$ cat config.mk
export PLATFORM = ihp-sg13g2
export DESIGN_NAME = control_unit_flat
export DESIGN_NICKNAME = d
export VERILOG_FILES = /design/src/rtl/control_unit_if.sv /design/src/rtl/control_unit.sv /design/src/flat_wrapper.sv
export SDC_FILE = /design/constraint.sdc
export NUM_CORES = 1
export LEC_CHECK = 0
export BUFFER_PORTS_ARGS = -buffer_cell sg13g2_buf_2
export CELL_PAD_IN_SITES_DETAIL_PLACEMENT = 0
export CELL_PAD_IN_SITES_GLOBAL_PLACEMENT = 2
export CORE_AREA = 22 22 85 88
export DETAILED_ROUTE_END_ITERATION = 7
export DIE_AREA = 0 0 107 110
export PLACE_DENSITY = 0.61
export SYNTH_ARGS = -nofsm -noshare
export SYNTH_HDL_FRONTEND = slang
export SYNTH_SLANG_ARGS = --single-unit
export TNS_END_PERCENT = 5
$ cat constraint.sdc
create_clock -name clk -period 0.8 [get_ports clk]
set_input_delay 0.16 -clock clk [delete_from_list [all_inputs] [get_ports clk]]
set_output_delay 0.16 -clock clk [all_outputs]
set_load 0.03 [all_outputs]
$ cat src/rtl/control_unit_if.sv
// Decode bus between instruction fetch (master) and the control unit (slave).
interface control_unit_if #(
  parameter int unsigned InstrWidth = 16,
  parameter int unsigned AluOpWidth = 3
);
  logic [InstrWidth-1:0] instr;
  logic                  halted;
  logic                  reg_write_en;
  logic [AluOpWidth-1:0] alu_op;
  logic                  alu_src_imm;
  logic                  mem_read_en;
  logic                  mem_write_en;
  logic                  branch;
  logic                  jump;
  logic                  illegal;

  modport master (
    output instr,
    input  halted, reg_write_en, alu_op, alu_src_imm,
           mem_read_en, mem_write_en, branch, jump, illegal
  );

  modport slave (
    input  instr,
    output halted, reg_write_en, alu_op, alu_src_imm,
           mem_read_en, mem_write_en, branch, jump, illegal
  );
endinterface

$ cat src/rtl/control_unit.sv
// Combinational instruction decoder for the little-computer datapath with a
// sticky halted status latch (the only clocked state).
module control_unit #(
  parameter int unsigned InstrWidth = 16,
  parameter int unsigned AluOpWidth = 3
) (
  input logic           clk,
  input logic           rst,
  control_unit_if.slave bus
);

  localparam int unsigned OpcodeWidth = 4;
  localparam int unsigned OpcodeLsb   = InstrWidth - OpcodeWidth;

  typedef enum logic [2:0] {
    ALU_ADD   = 3'd0,
    ALU_SUB   = 3'd1,
    ALU_AND   = 3'd2,
    ALU_OR    = 3'd3,
    ALU_XOR   = 3'd4,
    ALU_SLL   = 3'd5,
    ALU_SRL   = 3'd6,
    ALU_PASSB = 3'd7
  } alu_op_e;

  logic [InstrWidth-1:0]  instr_w;
  logic [OpcodeWidth-1:0] opcode;
  logic                   unused_operand_bits;

  assign instr_w             = bus.instr;
  assign opcode              = instr_w[InstrWidth-1:OpcodeLsb];
  assign unused_operand_bits = ^instr_w[OpcodeLsb-1:0];

  logic    dec_wen;
  alu_op_e dec_alu;
  logic    dec_imm;
  logic    dec_mrd;
  logic    dec_mwr;
  logic    dec_br;
  logic    dec_jmp;
  logic    dec_ill;
  logic    dec_halt;

  // Raw opcode decode; unmatched opcodes fall back to NOP.
  always_comb begin
    dec_wen  = 1'b0;
    dec_alu  = ALU_ADD;
    dec_imm  = 1'b0;
    dec_mrd  = 1'b0;
    dec_mwr  = 1'b0;
    dec_br   = 1'b0;
    dec_jmp  = 1'b0;
    dec_ill  = 1'b0;
    dec_halt = 1'b0;
    case (opcode)
      4'h1: begin dec_wen = 1'b1; dec_alu = ALU_ADD; end
      4'h2: begin dec_wen = 1'b1; dec_alu = ALU_SUB; end
      4'h3: begin dec_wen = 1'b1; dec_alu = ALU_AND; end
      4'h4: begin dec_wen = 1'b1; dec_alu = ALU_OR;  end
      4'h5: begin dec_wen = 1'b1; dec_alu = ALU_XOR; end
      4'h6: begin dec_wen = 1'b1; dec_alu = ALU_SLL; end
      4'h7: begin dec_wen = 1'b1; dec_alu = ALU_SRL; end
      4'h8: begin dec_wen = 1'b1; dec_imm = 1'b1; end
      4'h9: begin dec_wen = 1'b1; dec_alu = ALU_PASSB; dec_imm = 1'b1; end
      4'hA: begin dec_wen = 1'b1; dec_imm = 1'b1; dec_mrd = 1'b1; end
      4'hB: begin dec_imm = 1'b1; dec_mwr = 1'b1; end
      4'hC: begin dec_alu = ALU_SUB; dec_br = 1'b1; end
      4'hD: dec_jmp  = 1'b1;
      4'hE: dec_ill  = 1'b1;
      4'hF: dec_halt = 1'b1;
      default: ;
    endcase
  end

  logic halt_q;
  logic halt_d;
  logic halted_raw;
  logic live;

  assign halt_d     = halt_q | dec_halt;
  assign halted_raw = dec_halt | halt_q;
  // Side-effecting strobes are only allowed out of reset and while not halted.
  assign live       = ~rst & ~halted_raw;

  // Sticky halt latch; reset has priority over a HALT in the same cycle.
  always_ff @(posedge clk) begin
    if (rst) halt_q <= 1'b0;
    else     halt_q <= halt_d;
  end

  assign bus.halted       = ~rst & halted_raw;
  assign bus.reg_write_en = live & dec_wen;
  assign bus.alu_op       = AluOpWidth'(dec_alu);
  assign bus.alu_src_imm  = dec_imm;
  assign bus.mem_read_en  = live & dec_mrd;
  assign bus.mem_write_en = live & dec_mwr;
  assign bus.branch       = live & dec_br;
  assign bus.jump         = live & dec_jmp;
  assign bus.illegal      = ~rst & dec_ill;

endmodule

$ cat src/flat_wrapper.sv
// flat-port wrapper written by rule: the top's interface ports become plain ports
module control_unit_flat 
#(
  parameter int unsigned InstrWidth = 16,
  parameter int unsigned AluOpWidth = 3
)
  (clk, rst, bus_instr, bus_halted, bus_reg_write_en, bus_alu_op, bus_alu_src_imm, bus_mem_read_en, bus_mem_write_en, bus_branch, bus_jump, bus_illegal);
  control_unit_if #(.InstrWidth(InstrWidth), .AluOpWidth(AluOpWidth)) bus_i ();
  input logic clk;
  input logic rst;
  input wire logic [$bits(bus_i.instr)-1:0] bus_instr;
  output wire logic [$bits(bus_i.halted)-1:0] bus_halted;
  output wire logic [$bits(bus_i.reg_write_en)-1:0] bus_reg_write_en;
  output wire logic [$bits(bus_i.alu_op)-1:0] bus_alu_op;
  output wire logic [$bits(bus_i.alu_src_imm)-1:0] bus_alu_src_imm;
  output wire logic [$bits(bus_i.mem_read_en)-1:0] bus_mem_read_en;
  output wire logic [$bits(bus_i.mem_write_en)-1:0] bus_mem_write_en;
  output wire logic [$bits(bus_i.branch)-1:0] bus_branch;
  output wire logic [$bits(bus_i.jump)-1:0] bus_jump;
  output wire logic [$bits(bus_i.illegal)-1:0] bus_illegal;
  assign bus_i.instr = bus_instr;
  assign bus_halted = bus_i.halted;
  assign bus_reg_write_en = bus_i.reg_write_en;
  assign bus_alu_op = bus_i.alu_op;
  assign bus_alu_src_imm = bus_i.alu_src_imm;
  assign bus_mem_read_en = bus_i.mem_read_en;
  assign bus_mem_write_en = bus_i.mem_write_en;
  assign bus_branch = bus_i.branch;
  assign bus_jump = bus_i.jump;
  assign bus_illegal = bus_i.illegal;
  control_unit #(.InstrWidth(InstrWidth), .AluOpWidth(AluOpWidth)) u_core (.clk(clk), .rst(rst), .bus(bus_i));
endmodule
==> results of run 1 <==
worst max path at each step:
stage,start,to,slack (ns),cells after the start
6_report,bus_instr[14],bus_alu_op[2],-0.03,5
4_1_cts,bus_instr[14],bus_alu_op[2],-0.03,5
2_1_floorplan,bus_instr[14],bus_mem_read_en,-0.07,2
5_1_grt,bus_instr[14],bus_alu_op[2],-0.07,5
3_3_place_gp,bus_instr[14],bus_alu_op[2],-0.08,5
3_5_place_dp,bus_instr[14],bus_alu_op[2],-0.08,5
area by class of cell:
type	count	share of cell area, %
sequential	1	7.71
inverter	3	2.57
timing repair buffer	24	42.3
multi-input combinational	27	46.3
tie	1	1.14
synthesized netlist by cell type (all sizes together):
cell    number
a21oi        3
and2         2
dfrbpq       1
inv          3
nand2        3
nand2b       4
nand3        1
nor2         1
nor3         2
nor4         5
o21ai        3
or2          3
tiehi        1
power groups by stage:
stage | sequential [mW] | combinational [mW] | clock (mW)
floorplan | 0.0716 | 0.0501 | 0
global placement | 0.0720 | 0.0988 | 0
detailed placement | 0.0719 | 0.0994 | 0
CTS | 0.0721 | 0.115 | 0
global route | 0.0725 | 0.130 | 0
placed cells by master (no fill, tap or decap), types with 3 or more instances in the layout:
| cell | n |
|---|---|
| or2_1 | 3 |
| buf_1 | 8 |
| o21ai_1 | 3 |
| a21oi_1 | 3 |
| inv_1 | 3 |
| buf_2 | 13 |
| nor4_1 | 3 |
critical path: cells and delay by family:
| family | cells | cell delay, ns |
|---|---|---|
| buf+inv | 2 | 0.20 |
| compound gates | 1 | 0.05 |
| simple gates | 2 | 0.27 |
metal layers:
| metal | vias to the layer above | track usage [%] | share of wire (%) |
|---|---|---|---|
| Metal1 | 160 | - | - |
| Metal2 | 105 | 3.80 | 53 |
| Metal3 | 0 | 2.42 | 47 |
| Metal4 | 0 | 0 | 0 |
| Metal5 | - | 0 | 0 |
cell families after synthesis:
logic type | after synthesis | share of synthesized area, %
simple gates | 21 | 61.7
compound gates | 6 | 16.4
buf+inv | 3 | 4.92
flops | 1 | 14.8
other cells | 1 | 2.19
stage by stage:
step	TNS (ns)	cell area (µm²)	hold slack (ns)
after floorplan	-0.255	332	0.213
after global placement	-0.473	528	0.345
after detailed placement	-0.438	528	0.349
after CTS	-0.202	602	0.353
after global routing	-0.513	635	0.382
final	-0.105	635	0.360
timing repair:
item                                    in CTS  in global routing
hold buffers                                 0                  0
resized for setup                            6                  4
endpoints found under the setup margin      10                 10
setup buffers                                1                  0
pin swaps                                    1                  1
==> summary.txt, run 1 <==
Worst Hold End: u_core.halt_q
die footprint: 11800 µm²
Arr. time, crit path: 0.67 ns
Setup CP Type: in2out
fin cells: 56
Reg clk slew, reported paths: 0 ns
Internal Pwr Total: 0.127 mW
worst setup margin: -0.0338 ns
Largest Register: u_core.halt_q
hold path depth: 2
Starting Density: 8.22%
dpl cells: 55
Overall Power: 0.192 mW
vias in the first global route: 304
Rows: 17
CP max-delay cell: or2_1
P_seq: 0.0723 mW
leak pwr: 212 nW
multi-input logic area: 294 µm²
fin crit share: 104%
Logic pwr share: 62.2%
critical path required time: 0.64 ns
routed wire length per instance: 23.3 µm
First-pass DRT Iterations: 2
Setup WS pre-CTS: -0.0809 ns
Area Growth Syn to Fin: 91.3%
vias: 265
Largest regs: u_core.halt_q: 1 flops
failing checks: negative setup slack
nets@finish: 76
RSZ-0062 raised after global routing: true
max-cap violations: 0
Pwr Density: 302 nW/µm²
HPWL Detailed: 1.15 mm
worst-margin pin slew: 0.149 ns
Synth top area share: 16.4%
syn_nets: 50
final core occ: 15.7%
Max Fclk: 1.20 GHz
min-delay src: rst
initial antenna violation count: 0
Syn Std Cell Area: 332 µm²
Clock Skews: 0 ns
Crit. End Element: output pin
fin. max-slew vios: 0
CP startpoint kind: primary input
Seq/Total Area, Yosys: 14.8%
R2R cell count: 2
final routed DRC violation total: 0
grt ovf: 0
biggest area consumer among synthesized cells: nor4_1
Cell variety after synth: 15
status: complete, but fails checks
Slew HR: 94.1%
share of cells above drive strength 1: 41.1%
GPL Wtd Cong: 0.493
Yosys reg bits: 1
post-synthesis average cell area: 10.4 µm²
Hold Path Class: in2reg
first-pass GRT wire length: 1.99 mm
Reg area: 49.0 µm²
Vias/cell: 4.73
max FFs per register: 1
die width: 107 µm
reg2reg end: u_core.halt_q
core box area: 4040 µm²
DRT Metal2 WL: 692 µm
Max Fanout on Critical Path: 4
Final min period: 0.834 ns
die height: 110 µm
IO Port Bufs: 16
Fill cells: 325
combinational power: 0.119 mW
slowest stage delay, CP: 0.15 ns
largest cells by area after synthesis: nor4_1 (16%), dfrbpq_1 (15%), a21oi_1 (8.2%), nand2b_1 (8.2%), o21ai_1 (8.2%)
r2r startpoint: u_core.halt_q
final hold vios: 0
Iter 0 DRT Violations: 15
setup slack, reg-to-reg: 0.30 ns
largest net degree at the start of global routing: 9
Mapped Cells: 32
Total Routing Usage GR: 1.52%
leading power group: combinational cells
critical-path cell list: buf_16, nand2b_2, or2_1, o21ai_1, buf_2
Metal3 WL: 613 µm
n_diodes: 0
max-fanout violation count: 0
Final setup violation count: 6
Tapcells: 0
Clock Latency Late Sink: 0 ns
Top Ports: 29
Ys Warns: 1
peak supply drop: 1.47 mV
Antenna Nets Post-Route: 0
Metal4 WL: 0 µm
Sw Share: 33.7%
Reg power frac: 37.7%
sw power: 0.0646 mW
drt total wl: 1.31 mm
No activity file was read; power rests on OpenSTA's default activity.
==> run 2: changes to the inputs <==
Settings changed: SKIP_LAST_GASP set to 1.
==> run 2 against run 1 <==
  * Critical path type unchanged
  * Sequential share of layout area rose by 0.27 points
  * Hold slack lost 0.0050 ns
  * Setup slack better by 0.0026 ns
  * Largest cell class unchanged
  * Die area unchanged
  * The run still ends with negative setup slack unresolved
  * Total power is 4.0% lower
  * Critical endpoint unchanged
==> summary.txt, run 2 (synthesis results as in run 1) <==
Tapcells: 0 (unchanged)
first-pass GRT wire length: 1.94 mm (was 1.99 mm)
critical path's top delay family: simple AND/OR/NAND/NOR gates (unchanged)
Setup WS pre-CTS: -0.0809 ns (unchanged)
First-pass DRT Iterations: 2 (unchanged)
IO Port Bufs: 16 (unchanged)
max-cap violations: 0 (unchanged)
Crit path depth: 5 (unchanged)
initial antenna violation count: 0 (unchanged)
Arr. time, crit path: 0.67 ns (about the same)
Pwr Density: 300 nW/µm² (was 302 nW/µm²)
RSZ-0062 raised after global routing: true (unchanged)
R2R cell count: 2 (unchanged)
fin crit share: 104% (about the same)
grt ovf: 0 (unchanged)
Antenna Nets Post-Route: 0 (unchanged)
final core occ: 15.2% (was 15.7%)
die height: 110 µm (unchanged)
largest net degree at the start of global routing: 9 (unchanged)
Internal Pwr Total: 0.122 mW (was 0.127 mW)
n_diodes: 0 (unchanged)
Worst Setup SP: bus_instr[14] (unchanged)
leading power group: combinational cells (unchanged)
routed wire length per instance: 23.1 µm (was 23.3 µm)
status: complete, but fails checks (unchanged)
Critical Path Sink: bus_alu_op[2] (unchanged)
worst setup margin: -0.0312 ns (was -0.0338 ns)
worst hold slack: 0.355 ns (was 0.360 ns)
Metal4 WL: 0 µm (unchanged)
failing checks: negative setup slack (unchanged)
final hold vios: 0 (unchanged)
reg2reg end: u_core.halt_q (unchanged)
Top Ports: 29 (unchanged)
GPL Wtd Cong: 0.493 (unchanged)
commonest non-fill, non-tap cell in the layout: buf_2 (unchanged)
Reg power frac: 39.2% (was 37.7%)
Final setup violation count: 8 (was 6)
worst-margin pin slew: 0.164 ns (was 0.149 ns)
slowest stage delay, CP: 0.15 ns (about the same)
Largest regs: u_core.halt_q: 1 flops (unchanged)
critical path required time: 0.64 ns (about the same)
sw power: 0.0623 mW (was 0.0646 mW)
dpl cells: 55 (unchanged)
Slew HR: 93.4% (was 94.1%)
Largest Register: u_core.halt_q (unchanged)
Metal3 WL: 610 µm (was 613 µm)
Iter 0 DRT Violations: 19 (was 15)
peak supply drop: 1.47 mV (about the same)
max-fanout violation count: 0 (unchanged)
P_seq: 0.0722 mW (was 0.0723 mW)
HPWL Detailed: 1.15 mm (unchanged)
vias in the first global route: 310 (was 304)
DRT Metal2 WL: 686 µm (was 692 µm)
Crit. End Element: output pin (unchanged)
Area Growth Syn to Fin: 84.7% (was 91.3%)
Hold Path Class: in2reg (unchanged)
Vias/cell: 4.82 (was 4.73)
Setup CP Type: in2out (unchanged)
Rows: 17 (unchanged)
drt total wl: 1.30 mm (was 1.31 mm)
leak pwr: 213 nW (was 212 nW)
Clock Skews: 0 ns (unchanged)
Max Fclk: 1.20 GHz (about the same)
Total Routing Usage GR: 1.49% (was 1.52%)
Logic pwr share: 60.7% (was 62.2%)
fin. max-slew vios: 0 (unchanged)
Starting Density: 8.22% (unchanged)
Reg clk slew, reported paths: 0 ns (about the same)
combinational power: 0.112 mW (was 0.119 mW)
Max Fanout on Critical Path: 4 (unchanged)
most frequent cells in the layout: buf_2 (14), buf_1 (8) (was buf_2 (13), buf_1 (8))
fin cells: 56 (unchanged)
nets@finish: 76 (unchanged)
vias: 270 (was 265)
CP max-delay cell: or2_1 (unchanged)
Buf+Inv Stages, Crit Path: 2 (unchanged)
final routed DRC violation total: 0 (unchanged)
critical-path cell list: buf_16, nand2b_2, or2_1, o21ai_1, buf_2 (unchanged)
r2r startpoint: u_core.halt_q (unchanged)
die footprint: 11800 µm² (unchanged)
die width: 107 µm (unchanged)
setup slack, reg-to-reg: 0.31 ns (was 0.30 ns)
share of cells above drive strength 1: 39.3% (was 41.1%)
Sw Share: 33.8% (was 33.7%)
CP startpoint kind: primary input (unchanged)
max FFs per register: 1 (unchanged)
Final min period: 0.831 ns (was 0.834 ns)
core box area: 4040 µm² (unchanged)
Clock Latency Late Sink: 0 ns (about the same)
==> run 2: changes by cell type in the layout (fill, tap and decap cells not counted) <==
cell / previous run / this run
nor3_1: 1 / 2
buf_8: 2 / 1
nor3_2: 1 / 0
buf_2: 13 / 14
==> run 2: through the flow <==
stage | power, mW | cell area (µm²) | TNS (ns)
after floorplan | 0.122 | 332 | -0.255
after global placement | 0.171 | 528 | -0.473
after detailed placement | 0.171 | 528 | -0.438
after CTS | 0.184 | 586 | -0.235
after global routing | 0.195 | 613 | -0.535
final | 0.184 | 613 | -0.132
==> run 2: final cells by class <==
class                   count  area (µm²)
tie cells                   1        7.26
fillers                   324        3430
multi-input cells          27         287
inverters                   3        16.3
repair buffers             24         254
flip-flops and latches      1        49.0
==> run 2: repair_timing <==
| action | in CTS | in global routing |
|---|---|---|
| resized for setup | 4 | 3 |
| hold buffers | 0 | 0 |
| pin swaps | 1 | 0 |
| setup buffers | 1 | 0 |
| setup endpoints to repair | 10 | 10 |
==> run 2: worst min path at each step <==
stage | startpoint | to | cells after the start
floorplan | rst | u_core.halt_q | 1
global placement | rst | u_core.halt_q | 2
detailed placement | rst | u_core.halt_q | 2
CTS | rst | u_core.halt_q | 2
global route | rst | u_core.halt_q | 2
finish | rst | u_core.halt_q | 2
==> run 2: per-layer routing <==
layer	track usage [%]	vias up	share of wire [%]
Metal5	0	-	0
Metal4	0	0	0
Metal3	2.48	0	47
Metal2	3.59	110	53
Metal1	-	160	-
==> run 2: power groups by stage <==
stage                     clock (mW)  sequential, mW  combinational [mW]
after floorplan                    0          0.0716              0.0501
after global placement             0          0.0720              0.0988
after CTS                          0          0.0719               0.112
after detailed placement           0          0.0719              0.0994
after global routing               0          0.0725               0.123
==> run 3: changes to the inputs <==
Settings changed: PLACE_DENSITY 0.61 to unset, PLACE_DENSITY_LB_ADDON set to 0.1.
==> run 3 against run 2 <==
  * The run still ends with negative setup slack unresolved
  * Register-to-register slack got worse by 0.04 ns
  * Die area did not move
  * Global-route usage barely moved
  * Utilization rose by 1.8 points
  * Clock skew did not move
  * First-iteration DRC count fell by 68%
  * Fmax fell by 0.15%
  * Largest power group unchanged
  * Via count rose by 8.9%
  * Critical path type unchanged
  * Cell area rose by 12%
  * Hold slack improved by 0.056 ns
  * Total power rose by 6.0%
==> summary.txt, run 3 (synthesis results as in run 1) <==
vias in the first global route: 320 (was 310)
max-fanout violation count: 0 (unchanged)
Pwr Density: 285 nW/µm² (was 300 nW/µm²)
Crit. End Element: output pin (unchanged)
share of cells above drive strength 1: 44.3% (was 39.3%)
die footprint: 11800 µm² (unchanged)
largest net degree at the start of global routing: 8 (was 9)
setup slack, reg-to-reg: 0.27 ns (was 0.31 ns)
max FFs per register: 1 (unchanged)
Setup WS pre-CTS: -0.107 ns (was -0.0809 ns)
Overall Power: 0.195 mW (was 0.184 mW)
Final min period: 0.832 ns (was 0.831 ns)
final instance area: 686 µm² (was 613 µm²)
Clock Latency Late Sink: 0 ns (about the same)
Area Growth Syn to Fin: 107% (was 84.7%)
Largest Register: u_core.halt_q (unchanged)
Sw Share: 34.9% (was 33.8%)
dpl cells: 57 (was 55)
grt ovf: 0 (unchanged)
worst hold slack: 0.412 ns (was 0.355 ns)
core box area: 4040 µm² (unchanged)
CP startpoint kind: primary input (unchanged)
final routed DRC violation total: 0 (unchanged)
worst-margin pin slew: 0.148 ns (was 0.164 ns)
Largest regs: u_core.halt_q: 1 flops (unchanged)
Starting Density: 8.22% (unchanged)
leading power group: combinational cells (unchanged)
n_diodes: 0 (unchanged)
RSZ-0062 raised after global routing: true (unchanged)
peak supply drop: 1.77 mV (was 1.47 mV)
Antenna Nets Post-Route: 0 (unchanged)
fin cells: 61 (was 56)
Iter 0 DRT Violations: 6 (was 19)
Max Fclk: 1.20 GHz (about the same)
leak pwr: 210 nW (was 213 nW)
Setup Total Neg Slack: -0.125 ns (was -0.132 ns)
die height: 110 µm (unchanged)
Vias/cell: 4.82 (about the same)
fin crit share: 104% (about the same)
Arr. time, crit path: 0.67 ns (about the same)
combinational power: 0.122 mW (was 0.112 mW)
failing checks: negative setup slack (unchanged)
critical path required time: 0.64 ns (about the same)
P_seq: 0.0727 mW (was 0.0722 mW)
final core occ: 17.0% (was 15.2%)
Hold Path Class: reg2reg (was in2reg)
Slew HR: 94.1% (was 93.4%)
nets@finish: 81 (was 76)
hold buffer count at cts: 0 (unchanged)
sw power: 0.0680 mW (was 0.0623 mW)
IO Port Bufs: 16 (unchanged)
routed wire length per instance: 21.9 µm (was 23.1 µm)
die width: 107 µm (unchanged)
Final setup violation count: 10 (was 8)
Top Ports: 29 (unchanged)
Logic pwr share: 62.7% (was 60.7%)
Total Routing Usage GR: 1.51% (was 1.49%)
worst setup margin: -0.0325 ns (was -0.0312 ns)
commonest non-fill, non-tap cell in the layout: buf_2 (unchanged)
final hold vios: 0 (unchanged)
initial antenna violation count: 0 (unchanged)
Reg power frac: 37.2% (was 39.2%)
Setup CP Type: in2out (unchanged)
Reg clk slew, reported paths: 0 ns (about the same)
HPWL Detailed: 1.17 mm (was 1.15 mm)
Tapcells: 0 (unchanged)
vias: 294 (was 270)
fin. max-slew vios: 0 (unchanged)
Post-DP Area: 543 µm² (was 528 µm²)
most frequent cells in the layout: buf_2 (14), buf_1 (12), nor4_2 (4) (was buf_2 (14), buf_1 (8))
First-pass DRT Iterations: 2 (unchanged)
drt total wl: 1.34 mm (was 1.30 mm)
Clock Skews: 0 ns (unchanged)
Internal Pwr Total: 0.127 mW (was 0.122 mW)
Max Fanout on Critical Path: 5 (was 4)
first-pass GRT wire length: 2.02 mm (was 1.94 mm)
GPL Wtd Cong: 0.482 (was 0.493)
status: complete, but fails checks (unchanged)
Rows: 17 (unchanged)
max-cap violations: 0 (unchanged)
==> run 3: layout make-up <==
cell class | count | area (µm²)
Inverter | 3 | 18.1
Multi-Input combinational cell | 27 | 314
Sequential cell | 1 | 49.0
Timing Repair Buffer | 29 | 298
Tie cell | 1 | 7.26
Fill cell | 317 | 3350
==> run 3: timing repair <==
action	CTS	global route
setup buffers	1	3
endpoints found under the setup margin	10	11
gates cloned	0	0
pin swaps	2	8
resized for setup	4	9
==> run 3: layer usage <==
| layer | wire, µm | vias to the layer above | GRT usage (%) |
|---|---|---|---|
| Metal1 | - | 169 | - |
| Metal5 | 0 | - | 0 |
| Metal2 | 794 | 125 | 3.92 |
| Metal4 | 0 | 0 | 0 |
| Metal3 | 542 | 0 | 2.29 |
==> run 3: worst paths after layout <==
path	startpoint	to	cells after the start
worst max-delay path	bus_instr[15]	bus_halted	5
worst min-delay path	u_core.halt_q	u_core.halt_q	2
worst max register to register	u_core.halt_q	u_core.halt_q	2
worst min register to register	u_core.halt_q	u_core.halt_q	2
==> run 3: critical path: stages <==
cell	delay, ns
buf_2	0.09
nand2_2	0.09
or2_1	0.14
a21oi_2	0.07
buf_2	0.12
==> run 3: power groups by stage <==
stage          logic, mW  registers, mW  clock network [mW]
5_1_grt            0.134         0.0731                   0
3_3_place_gp       0.104         0.0723                   0
4_1_cts            0.113         0.0723                   0
2_1_floorplan     0.0501         0.0716                   0
3_5_place_dp       0.102         0.0721                   0
